--- src/rtl/alu_seq_if.sv ---
// Handshake and arithmetic-unit bus between a requester, the op sequencer and the 8-bit arithmetic unit.
// The slave modport is the sequencer; the master modport is the environment (requester, unit, consumer).
interface alu_seq_if;
  logic        req_valid;
  logic        req_ready;
  logic [1:0]  req_op;
  logic [7:0]  req_a;
  logic [7:0]  req_b;
  logic [7:0]  au_a;
  logic [7:0]  au_b;
  logic [1:0]  au_op;
  logic        add_en;
  logic        sub_en;
  logic        mul_en;
  logic        div_en;
  logic [15:0] au_result;
  logic        rsp_valid;
  logic        rsp_ready;
  logic [15:0] rsp_result;
  logic [1:0]  rsp_op;
  logic        rsp_div0;
  logic        busy;

  modport slave (
    input  req_valid, req_op, req_a, req_b, au_result, rsp_ready,
    output req_ready, au_a, au_b, au_op, add_en, sub_en, mul_en, div_en,
           rsp_valid, rsp_result, rsp_op, rsp_div0, busy
  );

  modport master (
    output req_valid, req_op, req_a, req_b, au_result, rsp_ready,
    input  req_ready, au_a, au_b, au_op, add_en, sub_en, mul_en, div_en,
           rsp_valid, rsp_result, rsp_op, rsp_div0, busy
  );
endinterface

--- src/rtl/alu_op_sequencer.sv ---
// Issues one op at a time to the arithmetic unit: holds operands and a one-hot enable for a
// settle window, captures the result and returns it; divide-by-zero is answered locally.
module alu_op_sequencer #(
  parameter int          SETTLE_CYCLES   = 2,
  parameter logic [15:0] DIV_ZERO_RESULT = 16'hFFFF
) (
  input logic       clk,
  input logic       rst_n,
  alu_seq_if.slave  bus
);
  localparam int CW = (SETTLE_CYCLES > 1) ? $clog2(SETTLE_CYCLES) : 1;

  typedef enum logic [1:0] {IDLE, EXEC, DONE} state_t;

  state_t        state;
  logic [CW-1:0] cnt;

  always_ff @(posedge clk) begin
    if (!rst_n) begin
      state          <= IDLE;
      cnt            <= '0;
      bus.req_ready  <= 1'b1;
      bus.au_a       <= '0;
      bus.au_b       <= '0;
      bus.au_op      <= '0;
      bus.add_en     <= 1'b0;
      bus.sub_en     <= 1'b0;
      bus.mul_en     <= 1'b0;
      bus.div_en     <= 1'b0;
      bus.rsp_valid  <= 1'b0;
      bus.rsp_result <= '0;
      bus.rsp_op     <= '0;
      bus.rsp_div0   <= 1'b0;
      bus.busy       <= 1'b0;
    end else begin
      case (state)
        IDLE: begin
          if (bus.req_valid) begin
            bus.au_a      <= bus.req_a;
            bus.au_b      <= bus.req_b;
            bus.au_op     <= bus.req_op;
            bus.req_ready <= 1'b0;
            bus.busy      <= 1'b1;
            // Zero divisor never reaches the divider; answer straight away.
            if (bus.req_op == 2'b11 && bus.req_b == 8'd0) begin
              state          <= DONE;
              bus.rsp_valid  <= 1'b1;
              bus.rsp_result <= DIV_ZERO_RESULT;
              bus.rsp_op     <= 2'b11;
              bus.rsp_div0   <= 1'b1;
            end else begin
              state <= EXEC;
              cnt   <= CW'(SETTLE_CYCLES - 1);
              {bus.div_en, bus.mul_en, bus.sub_en, bus.add_en} <= 4'b0001 << bus.req_op;
            end
          end
        end
        EXEC: begin
          if (cnt == '0) begin
            state          <= DONE;
            bus.rsp_valid  <= 1'b1;
            bus.rsp_result <= bus.au_result;
            bus.rsp_op     <= bus.au_op;
            bus.rsp_div0   <= 1'b0;
            {bus.div_en, bus.mul_en, bus.sub_en, bus.add_en} <= 4'b0000;
          end else begin
            cnt <= cnt - 1'b1;
          end
        end
        DONE: begin
          if (bus.rsp_ready) begin
            state         <= IDLE;
            bus.rsp_valid <= 1'b0;
            bus.req_ready <= 1'b1;
            bus.busy      <= 1'b0;
          end
        end
        default: state <= IDLE;
      endcase
    end
  end
endmodule
--- src/flat_wrapper.sv ---
// flat-port wrapper written by rule: the top's interface ports become plain ports
module alu_op_sequencer_flat 
#(
  parameter int          SETTLE_CYCLES   = 2,
  parameter logic [15:0] DIV_ZERO_RESULT = 16'hFFFF
)
  (clk, rst_n, bus_req_valid, bus_req_op, bus_req_a, bus_req_b, bus_au_result, bus_rsp_ready, bus_req_ready, bus_au_a, bus_au_b, bus_au_op, bus_add_en, bus_sub_en, bus_mul_en, bus_div_en, bus_rsp_valid, bus_rsp_result, bus_rsp_op, bus_rsp_div0, bus_busy);
  alu_seq_if bus_i ();
  input logic clk;
  input logic rst_n;
  input wire logic [$bits(bus_i.req_valid)-1:0] bus_req_valid;
  input wire logic [$bits(bus_i.req_op)-1:0] bus_req_op;
  input wire logic [$bits(bus_i.req_a)-1:0] bus_req_a;
  input wire logic [$bits(bus_i.req_b)-1:0] bus_req_b;
  input wire logic [$bits(bus_i.au_result)-1:0] bus_au_result;
  input wire logic [$bits(bus_i.rsp_ready)-1:0] bus_rsp_ready;
  output wire logic [$bits(bus_i.req_ready)-1:0] bus_req_ready;
  output wire logic [$bits(bus_i.au_a)-1:0] bus_au_a;
  output wire logic [$bits(bus_i.au_b)-1:0] bus_au_b;
  output wire logic [$bits(bus_i.au_op)-1:0] bus_au_op;
  output wire logic [$bits(bus_i.add_en)-1:0] bus_add_en;
  output wire logic [$bits(bus_i.sub_en)-1:0] bus_sub_en;
  output wire logic [$bits(bus_i.mul_en)-1:0] bus_mul_en;
  output wire logic [$bits(bus_i.div_en)-1:0] bus_div_en;
  output wire logic [$bits(bus_i.rsp_valid)-1:0] bus_rsp_valid;
  output wire logic [$bits(bus_i.rsp_result)-1:0] bus_rsp_result;
  output wire logic [$bits(bus_i.rsp_op)-1:0] bus_rsp_op;
  output wire logic [$bits(bus_i.rsp_div0)-1:0] bus_rsp_div0;
  output wire logic [$bits(bus_i.busy)-1:0] bus_busy;
  assign bus_i.req_valid = bus_req_valid;
  assign bus_i.req_op = bus_req_op;
  assign bus_i.req_a = bus_req_a;
  assign bus_i.req_b = bus_req_b;
  assign bus_i.au_result = bus_au_result;
  assign bus_i.rsp_ready = bus_rsp_ready;
  assign bus_req_ready = bus_i.req_ready;
  assign bus_au_a = bus_i.au_a;
  assign bus_au_b = bus_i.au_b;
  assign bus_au_op = bus_i.au_op;
  assign bus_add_en = bus_i.add_en;
  assign bus_sub_en = bus_i.sub_en;
  assign bus_mul_en = bus_i.mul_en;
  assign bus_div_en = bus_i.div_en;
  assign bus_rsp_valid = bus_i.rsp_valid;
  assign bus_rsp_result = bus_i.rsp_result;
  assign bus_rsp_op = bus_i.rsp_op;
  assign bus_rsp_div0 = bus_i.rsp_div0;
  assign bus_busy = bus_i.busy;
  alu_op_sequencer #(.SETTLE_CYCLES(SETTLE_CYCLES), .DIV_ZERO_RESULT(DIV_ZERO_RESULT)) u_core (.clk(clk), .rst_n(rst_n), .bus(bus_i));
endmodule
--- config.mk ---
export PLATFORM = ihp-sg13g2
export DESIGN_NAME = alu_op_sequencer_flat
export DESIGN_NICKNAME = d
export VERILOG_FILES = /design/src/rtl/alu_seq_if.sv /design/src/rtl/alu_op_sequencer.sv /design/src/flat_wrapper.sv
export SDC_FILE = /design/constraint.sdc
export NUM_CORES = 1
export LEC_CHECK = 0
export BUFFER_PORTS_ARGS = -buffer_cell sg13g2_buf_4
export CAP_MARGIN = 20
export CORE_ASPECT_RATIO = 0.8
export CORE_MARGIN = 24
export CORE_UTILIZATION = 52
export CTS_CLUSTER_SIZE = 4
export DETAILED_ROUTE_END_ITERATION = 10
export HOLD_SLACK_MARGIN = 0.03
export PLACE_DENSITY_LB_ADDON = 0.3
export SYNTH_ARGS = -nofsm -noshare
export SYNTH_HDL_FRONTEND = slang
export SYNTH_SLANG_ARGS = --single-unit
--- constraint.sdc ---
create_clock -name clk -period 1.22 [get_ports clk]
set_input_delay 0.244 -clock clk [delete_from_list [all_inputs] [get_ports clk]]
set_output_delay 0.244 -clock clk [all_outputs]
set_load 0.02 [all_outputs]
# After elaboration in Yosys (flattened, before gate mapping)

Index checks and enable logic that the tools add are counted.

Output and inout bits: 44
Word-level logic and storage cells: 79
Register bits: 47
Input port bits: 38

Mux-type cells: 41
Shift-type cells: 1
Reduce and logical (&&, ||, !) cells: 13
$add $sub $neg: 1
Equality and inequality tests: 8

Operators by type and width:

| operator              | count |
|---|---|
| $mux W16              | 3 |
| $pmux W16 S2          | 1 |
| $mux W1               | 19 |
| $pmux W1 S2           | 8 |
| $mux W2               | 7 |
| $reduce_and A3 Y1     | 3 |
| $logic_not A8 Y1      | 1 |
| $ne A2 B2 Y1 const B  | 4 |
| $reduce_and A4 Y1     | 2 |
| $pmux W2 S3           | 1 |
| $reduce_and A5 Y1     | 1 |
| $eq A2 B2 Y1 const B  | 2 |
| $pmux W2 S2           | 1 |
| $reduce_bool A2 Y1    | 2 |
| $shl A1 B2 Y4 const A | 1 |
| $pmux W1 S3           | 1 |
| $reduce_bool A3 Y1    | 1 |
| $eq A2 B1 Y1 const B  | 1 |
| $logic_not A2 Y1      | 1 |
| $ne A2 B1 Y1 const B  | 1 |
| $reduce_and A2 Y1     | 1 |
| $logic_and A1 B1 Y1   | 1 |
| $sub A1 B1 Y1 const B | 1 |

# Longest topological paths before layout

Gate-level depths: netlist of run 1.

Word-level depth: 5
Gate-level depth with buffers: 7
Depth with buffers taken out: 4

# Least setup slack after synthesis of run 1

No wires, ideal clock.

Path type: in2reg
From: input port bus_req_b[2]
To: register u_core.bus.rsp_result[10] (netlist name)
Setup time: 0.138 ns
Path buffers: 2
Required time: 1.082 ns
Cell stages on the path: 6
Setup slack: 0.147 ns
Arrival: 0.935 ns
Cells stage by stage: nor4_2 > and4_2 > nand2b_2 > buf_8 > buf_16 > a221oi_1

Cells in the longest elaborated chain, start to end: 4

RTL lines:

| item                               | line                   | source |
|---|---|---|
| start, declared                    | flat_wrapper.sv:14     | `input wire logic [$bits(bus_i.req_b)-1:0] bus_req_b;` |
| $logic_not A8 Y1                   | alu_op_sequencer.sv:45 | `if (bus.req_op == 2'b11 && bus.req_b == 8'd0) begin` |
| $logic_and A1 B1 Y1                | alu_op_sequencer.sv:45 |  |
| $ne A2 B1 Y1 (no source line)      | -                      |  |
| $reduce_and A4 Y1 (no source line) | -                      |  |

No other way between the ends.
A chain may end at the register's enable or synchronous reset.

# Final worst setup path of run 1

From: register u_core.state[1]
To: register u_core.bus.rsp_result[4] (netlist name)

Cells in the longest elaborated chain, start to end: 3
Elaborated cells between the ends (all ways): 8
Classes of those cells: 4 x eq/ne; 1 x mux; 3 x reduce/logical

RTL lines:

| item                                                        | line                   | source |
|---|---|---|
| start, declared                                             | alu_op_sequencer.sv:15 | `state_t state;` |
| start signal, assigned                                      | alu_op_sequencer.sv:20 | `state <= IDLE;` |
| start signal, assigned                                      | alu_op_sequencer.sv:46 | `state <= DONE;` |
| start signal, assigned                                      | alu_op_sequencer.sv:52 | `state <= EXEC;` |
| $eq A2 B1 Y1 or $logic_not A2 Y1 (tied branches)            | alu_op_sequencer.sv:36 | `case (state)` |
| $ne A2 B2 Y1 (no source line), or another cell as far along | -                      |  |
| $reduce_and A4 Y1 (no source line)                          | -                      |  |

Parallel ways exist; a longest one is shown, timed or not.

==> results of run 1 <==
layout make-up:
cell class              instances  area (sq um)
flip-flops and latches         47          2302
fillers                       338          1729
multi-input cells             163          1718
repair buffers                109          1413
tie cells                      47         341.1
clock buffers                   9         130.6
inverters                       3         16.33
clock inverters                 1         5.443
power breakdown:
group          internal (W)  switching [W]
Sequential          0.00234      0.0000977
Clock              0.000273       0.000312
Combinational      0.000470       0.000466
layer usage:
| layer | share of wire [%] | vias to the layer above | global-route usage (%) |
|---|---|---|---|
| Metal5 | 0.11 | - | 0 |
| Metal4 | 3.4 | 2 | 0.2194 |
| Metal3 | 41 | 60 | 10.48 |
| Metal2 | 55 | 917 | 18.89 |
| Metal1 | - | 1099 | - |
cell usage in the layout (no fill, tap or decap):
cell	Yosys	layout
buf_4	4	91
dfrbpq_1	47	47
tiehi	1	47
nor2_1	42	42
o21ai_1	27	27
and2_1	22	22
buf_1	7	20
mux2_1	19	19
a221oi_1	19	19
nand2_1	8	8
a21oi_1	6	6
buf_2	2	6
inv_1	3	4
nand2b_1	4	4
nor2b_1	3	3
nand4_1	2	2
nor3_1	2	2
nor4_2	1	1
and4_2	1	1
nand2b_2	1	1
and3_1	1	1
a21o_1	1	1
mux2_2	1	1
or4_1	1	1
a22oi_1	1	1
or2_1	1	1
buf_8	3	1
through the flow:
stage	hold WS (ns)	area, sq um	total power (W)	worst slack [ns]
final	0.1852	5928	0.003959	0.1191
after global routing	0.1599	5928	0.004126	0.01468
after CTS	0.1754	5928	0.003984	0.1297
after detailed placement	0.2868	5792	0.003399	-0.01874
after global placement	0.2824	5792	0.003353	0.03725
after floorplan	0.2811	4636	0.002983	0.1469
worst paths after layout:
| check | startpoint | depth (start not counted) | to |
|---|---|---|---|
| min reg2reg | u_core.bus.rsp_div0 | 2 | u_core.bus.rsp_div0 |
| max | u_core.state[1] | 6 | u_core.bus.rsp_result[4] |
| min | rst_n | 3 | u_core.state[1] |
| max reg2reg | u_core.state[1] | 6 | u_core.bus.rsp_result[4] |
flip-flops by register name (all words and copies together) (netlist names), 2 cells and up:
| name | flops |
|---|---|
| u_core.bus.au_a | 8 |
| u_core.bus.au_b | 8 |
| u_core.bus.au_op | 2 |
| u_core.bus.rsp_op | 2 |
| u_core.bus.rsp_result | 16 |
| u_core.state | 2 |
Yosys cell counts, drive strengths merged:
master / count
and4: 1
nor2: 42
nand2b: 5
nand4: 2
buf: 17
dlygate4sd1: 1
and2: 22
a22oi: 1
or2: 1
a21oi: 6
nor4: 1
a21o: 1
nor3: 2
dfrbpq: 47
o21ai: 27
a221oi: 19
and3: 1
inv: 3
nor2b: 3
or4: 1
tiehi: 1
mux2: 20
nand2: 8
cells by family (layout without fill, tap and decap cells):
logic type             Yosys count  count (layout)  synth area share (%)
and+or+nand+nor                 89              89                 17.55
AOI/OAI and AO/OA               54              54                 13.92
DFF                             47              47                 53.52
buffers and inverters           21             122                 6.369
muxes                           20              20                 8.478
other                            1              47                0.1687
critical path: cells and delay by family (launching register included):
family / cells / cell delay (ns)
buffers and inverters: 4 / 0.58
flip-flops: 1 / 0.20
AO/OA/AOI/OAI: 2 / 0.20
==> summary.txt, run 1 <==
# resized after CTS: 0
CP Capture Type: flop
Wire length on Metal2: 5.382 mm
Setup Viol. Count Final: 0
Ranking of synthesized cells by area: dfrbpq_1, mux2_1, nor2_1
Ports: 82
First-pass GRT wire length: 14.88 mm
YS warnings: 1
Clk Tree Root Cell: buf_4
Max Cap Violations: 0
Setup Skew: 0.004235 ns
Synth top area share: 53.52%
Final hold violation count: 0
Yosys top cell by area: dfrbpq_1
IO buf count: 81
R2R setup slack: 0.12 ns
Leakage power: 150.4 nW
Worst-Margin Slew: 0.2415 ns
Drt drc: 0
Antenna-violating nets left: 0
Metal3 WL: 4.041 mm
Status: finished clean
Final #Nets: 418
Vias/cell: 5.483
Clock latency on the worst-skew pair: 0.23 ns
# rows: 20
GRT Util Overall: 7.125%
Die Span Y: 129.4 um
Area Growth Syn to Fin: 37.79%
Crit path DAT: 1.19 ns
Post-Syn Instances: 232
Post-synthesis cell area: 4302 sq um
Setup TNS: 0 ns
Critical-path cell list: buf_1 -> inv_1 -> buf_2 -> buf_1 -> o21ai_1 -> a221oi_1
Drt pass-1 iters: 4
Final wirelength: 9.771 mm
Sequential share of the synthesized area: 53.52%
TritonCTS buffer count: 9
Longest Clk Path Bufs: 2
Total grt overflow: 0
Core region area: 7657 sq um
RSZ-0062 raised after global routing: false
F_max: 908.3 MHz
Cells after DPL: 369
Clock sinks: 47
Final period utilization: 90.24%
Max-fanout violation count: 0
Tapcell count: 0
Post-layout util: 77.42%
Largest net degree at the start of global routing: 9
Routed len/inst: 25.78 um
DIE AREA: 19360 sq um
Register clock-pin slew on the reported worst setup and hold paths: 0.04 ns
Finished Layout Cells: 379
Power Dens Cells: 667.8 nW/um^2
Vias in the first global route: 2205
# diodes: 0
Layout cell share with drive strength beyond 1: 26.91%
CP max-delay cell: dfrbpq_1
CTS tree: done
Crit path top cell by count: buf_1
Crit Path Max Fanout: 8
GPL Wtd Cong: 0.5004
DP HPWL: 8.254 mm
Htree depth: 3
Syn avg cell area: 18.54 sq um
Max Slew Vio Count: 0
Setup Buffers After CTS: 0
Die width: 149.7 um
Critical path launch point type: flop
Via count: 2078
Largest incremental delay on the critical path: 0.20 ns
Worst vdd ir: 0.005419 V
Initial antenna violation count: 0
CP required: 1.31 ns
Synth unique cells: 29
Post-route minimum period: 1.101 ns
Initial DRC count: 163
Metal4 WL: 336 um
Worst setup path category: reg2reg
HP Class: in2reg
Number of synthesized register bits: 47
Cts hold-fix bufs: 0
Max-slew headroom at the worst pin: 90.37%
Initial core utilization: 56.18%
No activity file was read; power rests on OpenSTA's default activity.
==> run 2, diff against run 1 <==
Settings changed: CORE_UTILIZATION 52 to 47.
Clock period 1.22 ns to 1 ns, I/O delays scaled along.
==> summary.txt, run 2 (synthesis results as in run 1) <==
Worst setup path category: reg2reg
Setup Skew: 0.005141 ns (+0.0009056 ns)
Final hold violation count: 0 (unchanged)
Setup TNS: 0 ns (unchanged)
Max Cap Violations: 0 (unchanged)
DP HPWL: 7.882 mm (-4.5%)
Via count: 2134 (+2.7%)
Wire length on Metal2: 5.101 mm (-5.2%)
Die Span Y: 133.6 um (+3.3%)
Crit Path Max Fanout: 7 (-1)
WHS Endpoint: u_core.bus.sub_en
Metal4 WL: 190 um (-43%)
Initial antenna violation count: 0 (unchanged)
Leakage power: 190.9 nW (+27%)
Cells after DPL: 386 (+4.6%)
Top reg by flops: u_core.bus.rsp_result
Finished Layout Cells: 398 (+5.0%)
CP required: 1.11 ns (-0.20 ns)
HP Class: in2reg
Design area: 6182 sq um (+4.3%)
Core region area: 8459 sq um (+10%)
IO buf count: 81 (unchanged)
DIE AREA: 20700 sq um (+6.9%)
TritonCTS buffer count: 9 (unchanged)
Metal3 WL: 4.286 mm (+6.1%)
Worst vdd ir: 0.01188 V (+120%)
CP Capture Type: flop
Tapcell count: 0 (unchanged)
Post-route minimum period: 0.9648 ns (-0.1362 ns)
Power Dens Cells: 795.6 nW/um^2 (+19%)
Die width: 155.0 um (+3.5%)
Critical path launch point type: flop
Longest Clk Path Bufs: 2 (unchanged)
Cell Area, Placed: 5991 sq um (+3.4%)
Final period utilization: 96.48% (+6.2 points)
Largest register FFs: 16 (unchanged)
Status: finished clean
FF-to-FF path depth: 6 (unchanged)
FF-to-FF End: u_core.bus.mul_en
# rows: 21 (+5.0%)
Vias in the first global route: 2336 (+5.9%)
Hold depth: 3 (unchanged)
Total grt overflow: 0 (unchanged)
Clock latency on the worst-skew pair: 0.23 ns (about the same)
Largest net degree at the start of global routing: 9 (unchanged)
Register clock-pin slew on the reported worst setup and hold paths: 0.05 ns (about the same)
Htree depth: 3 (unchanged)
Clock sinks: 47 (unchanged)
Cts hold-fix bufs: 0 (unchanged)
Largest regs: u_core.bus.rsp_result: 16 flops, u_core.bus.au_a: 8 flops, u_core.bus.au_b: 8 flops
# diodes: 0 (unchanged)
Initial DRC count: 162 (-0.61%)
Max-slew headroom at the worst pin: 91.96% (+1.6 points)
R2R setup slack: 0.04 ns (-0.08 ns)
Crit Reg-Reg Startpoint: u_core.state[0]
Drt pass-1 iters: 4 (unchanged)
Initial core utilization: 50.86% (-5.3 points)
Pwr Total: 0.004918 W (+24%)
First-pass GRT wire length: 14.99 mm (+0.77%)
Antenna-violating nets left: 0 (unchanged)
Ports: 82 (unchanged)
Area Growth Syn to Fin: 43.69%
Routed len/inst: 24.07 um (-6.6%)
Worst Min Path Start: rst_n
GRT Util Overall: 6.540% (-0.58 points)
F_max: 1037 MHz (+14%)
GPL Wtd Cong: 0.5161 (+3.1%)
Most frequent cells in the layout: buf_4, tiehi, dfrbpq_1
Final wirelength: 9.579 mm (-2.0%)
Fillers: 380 (+12%)
Final #Nets: 437 (+4.5%)
Drt drc: 0 (unchanged)
CTS tree: done
Crit path DAT: 1.07 ns (-0.12 ns)
Final hold slack: 0.1754 ns (-0.009824 ns)
Max-fanout violation count: 0 (unchanged)
Commonest non-fill, non-tap cell in the layout: buf_4
Worst-Margin Slew: 0.2015 ns (-0.03997 ns)
Clk Tree Root Cell: buf_4
Max Slew Vio Count: 0 (unchanged)
RSZ-0062 raised after global routing: true
Layout cell share with drive strength beyond 1: 30.15% (+3.2 points)
Vias/cell: 5.362 (-2.2%)
Setup Viol. Count Final: 0 (unchanged)
[run 2: cell types whose count changed in the layout (fill, tap and decap cells not counted), moves of 3 or more]
cell   previous run  this run
buf_1            20        25
buf_2             6        11
buf_4            91        97
buf_8             1         4
[run 2: layer usage]
layer	vias to the layer above	share of wire (%)	global-route usage, %
Metal5	-	0	0
Metal4	0	2.0	0
Metal3	59	45	10.79
Metal2	934	53	15.94
Metal1	1141	-	-
[run 2: area by class of cell]
cell class | count | area [sq um] | area share, %
clock buffers | 9 | 130.6 | 2.113
clock inverters | 1 | 5.443 | 0.08805
inverters | 3 | 16.33 | 0.2642
multi-input cells | 163 | 1731 | 28.00
flip-flops and latches | 47 | 2304 | 37.28
tie cells | 47 | 341.1 | 5.518
repair buffers | 128 | 1653 | 26.74
[run 2: per-stage QoR]
stage	setup WS, ns	util, %
finish	0.03524	73.08
floorplan	-0.003781	-
global placement	-0.1184	70.83
detailed placement	-0.1432	70.83
global route	-0.007317	73.08
CTS	0.003379	72.52
[run 2: where the power goes]
part	switching [W]	internal (W)
clock network	0.000384	0.000333
logic	0.000572	0.000656
registers	0.000118	0.00285
[run 2: worst max-delay path by stage]
stage / cells after the start / start / to
after global placement: 6 / bus_req_b[5] / u_core.bus.rsp_result[14]
final: 6 / u_core.state[0] / u_core.bus.mul_en
after CTS: 5 / u_core.state[0] / u_core.bus.au_b[2]
after global routing: 6 / u_core.state[0] / u_core.bus.mul_en
after detailed placement: 6 / bus_req_b[5] / u_core.bus.rsp_op[0]
after floorplan: 6 / bus_req_b[5] / u_core.bus.rsp_result[10]
[run 2: timing repair]
| action | 4_1_cts | 5_1_grt |
|---|---|---|
| pin swaps | 0 | 1 |
| setup buffers | 0 | 2 |
| setup endpoints to repair | 6 | 38 |
| resized for setup | 2 | 8 |
[run 2: critical path, cell delays in order, from the launching register on]
cell      delay, ns
dfrbpq_2       0.22
nand2b_1       0.10
buf_1          0.08
a21o_1         0.15
buf_2          0.10
or4_1          0.16
o21ai_1        0.04
==> run 3, diff against run 2 <==
Settings changed: PLACE_DENSITY from default to 0.78, PLACE_DENSITY_LB_ADDON 0.3 to default.
==> summary.txt, run 3 (synthesis results as in run 1) <==
Die width: 155.0 um (unchanged)
Drt drc: 0 (unchanged)
WP depth: 6 (unchanged)
Post-route minimum period: 1.002 ns (+0.03693 ns)
Drt pass-1 iters: 4 (unchanged)
Critical Path Start: u_core.state[0]
F_max: 998.3 MHz (-3.7%)
Initial antenna violation count: 0 (unchanged)
GPL Wtd Cong: 0.5092 (-1.3%)
Setup Viol. Count Final: 1 (+1)
Routed len/inst: 24.35 um (+1.2%)
IO buf count: 81 (unchanged)
Tapcell count: 0 (unchanged)
TritonCTS buffer count: 9 (unchanged)
CP required: 1.10 ns (about the same)
Die Span Y: 133.6 um (unchanged)
Max Slew Vio Count: 0 (unchanged)
Setup Skew: 0.007375 ns (+0.002234 ns)
Worst Min Path Start: rst_n
Worst setup path category: reg2reg
First-pass GRT wire length: 15.02 mm (+0.19%)
Cells after DPL: 394 (+2.1%)
Max-fanout violation count: 0 (unchanged)
Crit Path Max Fanout: 6 (-1)
Top reg by flops: u_core.bus.rsp_result
Clock latency on the worst-skew pair: 0.23 ns (about the same)
Max Cap Violations: 0 (unchanged)
Largest regs: u_core.bus.rsp_result: 16 flops, u_core.bus.au_a: 8 flops, u_core.bus.au_b: 8 flops
CP Capture Type: flop
Top layer in use: Metal5
CP top delay family: simple AND/OR/NAND/NOR gates
Vias in the first global route: 2261 (-3.2%)
Clock sinks: 47 (unchanged)
Max-slew headroom at the worst pin: 92.92% (+0.95 points)
# rows: 21 (unchanged)
Crit path buf inv count: 2 (unchanged)
Largest register FFs: 16 (unchanged)
Crit Reg-Reg Startpoint: u_core.state[0]
FF-to-FF path depth: 6 (unchanged)
HP Class: in2reg
Finished Layout Cells: 412 (+3.5%)
Htree depth: 3 (unchanged)
Crit path to: u_core.bus.mul_en
Final wirelength: 10.03 mm (+4.7%)
Antenna-violating nets left: 0 (unchanged)
Largest net degree at the start of global routing: 9 (unchanged)
Final period utilization: 100.2% (+3.7 points)
Metal3 WL: 4.060 mm (-5.3%)
R2R setup slack: -0.002 ns (-0.04 ns)
Initial DRC count: 168 (+3.7%)
Worst-Margin Slew: 0.1776 ns (-0.02392 ns)
Metal4 WL: 338 um (+78%)
Largest incremental delay on the critical path: 0.21 ns (about the same)
Vias/cell: 5.231 (-2.4%)
Longest Clk Path Bufs: 2 (unchanged)
CTS tree: done
Crit path top cell by count: buf_1
Worst setup margin: -0.001697 ns (-0.03693 ns)
Via count: 2155 (+0.98%)
Area Growth Syn to Fin: 46.18%
Power Dens Cells: 785.9 nW/um^2 (-1.2%)
GRT Util Overall: 6.588% (+0.048 points)
Cell Area, Placed: 6015 sq um (+0.39%)
Total grt overflow: 0 (unchanged)
Wire length on Metal2: 5.617 mm (+10%)
# diodes: 0 (unchanged)
Crit path DAT: 1.10 ns (+0.03 ns)
Commonest non-fill, non-tap cell in the layout: buf_4
Worst vdd ir: 0.007431 V (-37%)
Final #Nets: 451 (+3.2%)
CP max-delay cell: dfrbpq_2
Most frequent cells in the layout: buf_4, tiehi, dfrbpq_1
Core region area: 8459 sq um (unchanged)
Failing checks: negative setup slack
Fillers: 375 (-1.3%)
FF-to-FF End: u_core.bus.mul_en
DIE AREA: 20700 sq um (unchanged)
Ports: 82 (unchanged)
Clk Tree Root Cell: buf_4
Design area: 6289 sq um (+1.7%)
DP HPWL: 8.117 mm (+3.0%)
Layout cell share with drive strength beyond 1: 29.37% (-0.78 points)
Status: finished with violations
Register clock-pin slew on the reported worst setup and hold paths: 0.05 ns (about the same)
Leakage power: 184.0 nW (-3.6%)
Final hold violation count: 0 (unchanged)
Cts hold-fix bufs: 0 (unchanged)
Initial core utilization: 50.86% (unchanged)
Critical-path cell list: nand2b_1 -> buf_1 -> a21o_1 -> buf_1 -> or4_1 -> o21ai_1
Critical path launch point type: flop
[run 3: cell types whose count changed in the layout (fill, tap and decap cells not counted), sizes merged]
cell | before | now
buf | 137 | 151
[run 3: layout make-up]
class / count / area (sq um) / share of cell area (%)
Clock buffer: 9 / 130.6 / 2.077
Inverter: 3 / 16.33 / 0.2597
Timing Repair Buffer: 142 / 1749 / 27.81
Sequential cell: 47 / 2306 / 36.67
Tie cell: 47 / 341.1 / 5.424
Multi-Input combinational cell: 163 / 1740 / 27.67
Clock inverter: 1 / 5.443 / 0.08656
[run 3: what timing repair did]
| action | CTS | global route |
|---|---|---|
| gates resized for setup | 3 | 13 |
| endpoints found under the setup margin | 22 | 23 |
| cloned | 0 | 0 |
| setup buffers | 0 | 8 |
| pin swaps | 0 | 3 |
[run 3: routing by layer]
| metal | track usage [%] | vias to the layer above |
|---|---|---|
| Metal1 | - | 1168 |
| Metal2 | 17.31 | 942 |
| Metal3 | 9.910 | 43 |
| Metal4 | 0 | 2 |
| Metal5 | 0 | - |
[run 3: how the worst min path moves through the flow]
stage / depth (start not counted) / endpoint / slack, ns
finish: 3 / u_core.bus.sub_en / 0.18
global route: 3 / u_core.bus.rsp_result[4] / 0.17
CTS: 3 / u_core.bus.sub_en / 0.17
detailed placement: 2 / u_core.bus.sub_en / 0.30
global placement: 2 / u_core.bus.rsp_div0 / 0.29
floorplan: 2 / u_core.cnt / 0.28
[run 3: stage by stage]
step                      hold WS, ns  utilization [%]    TNS, ns  setup WS [ns]  power (W)
after global routing           0.1663            74.35    -0.3070       -0.04967   0.005157
final                          0.1789            74.35  -0.001697      -0.001697   0.004942
after floorplan                0.2811                -   -0.03402      -0.003781   0.003642
after CTS                      0.1674            72.80          0        0.02128   0.004908
after detailed placement       0.3035            71.11     -4.724        -0.1595   0.004193
after global placement         0.2873            71.11     -3.213        -0.1062   0.004156
[run 3: power by group]
group	switching [W]	internal (W)
Clock	0.000395	0.000334
Combinational	0.000585	0.000656
Sequential	0.000117	0.00286
Total	0.00110	0.00385
[run 3: worst register-to-register path, delay by kind of cell, from the launching register on]
kind                   cells  stage delay, ns
AOI/OAI and AO/OA          2            0.20
buffers and inverters      2            0.19
and+or+nand+nor            2            0.28
DFF                        1            0.21
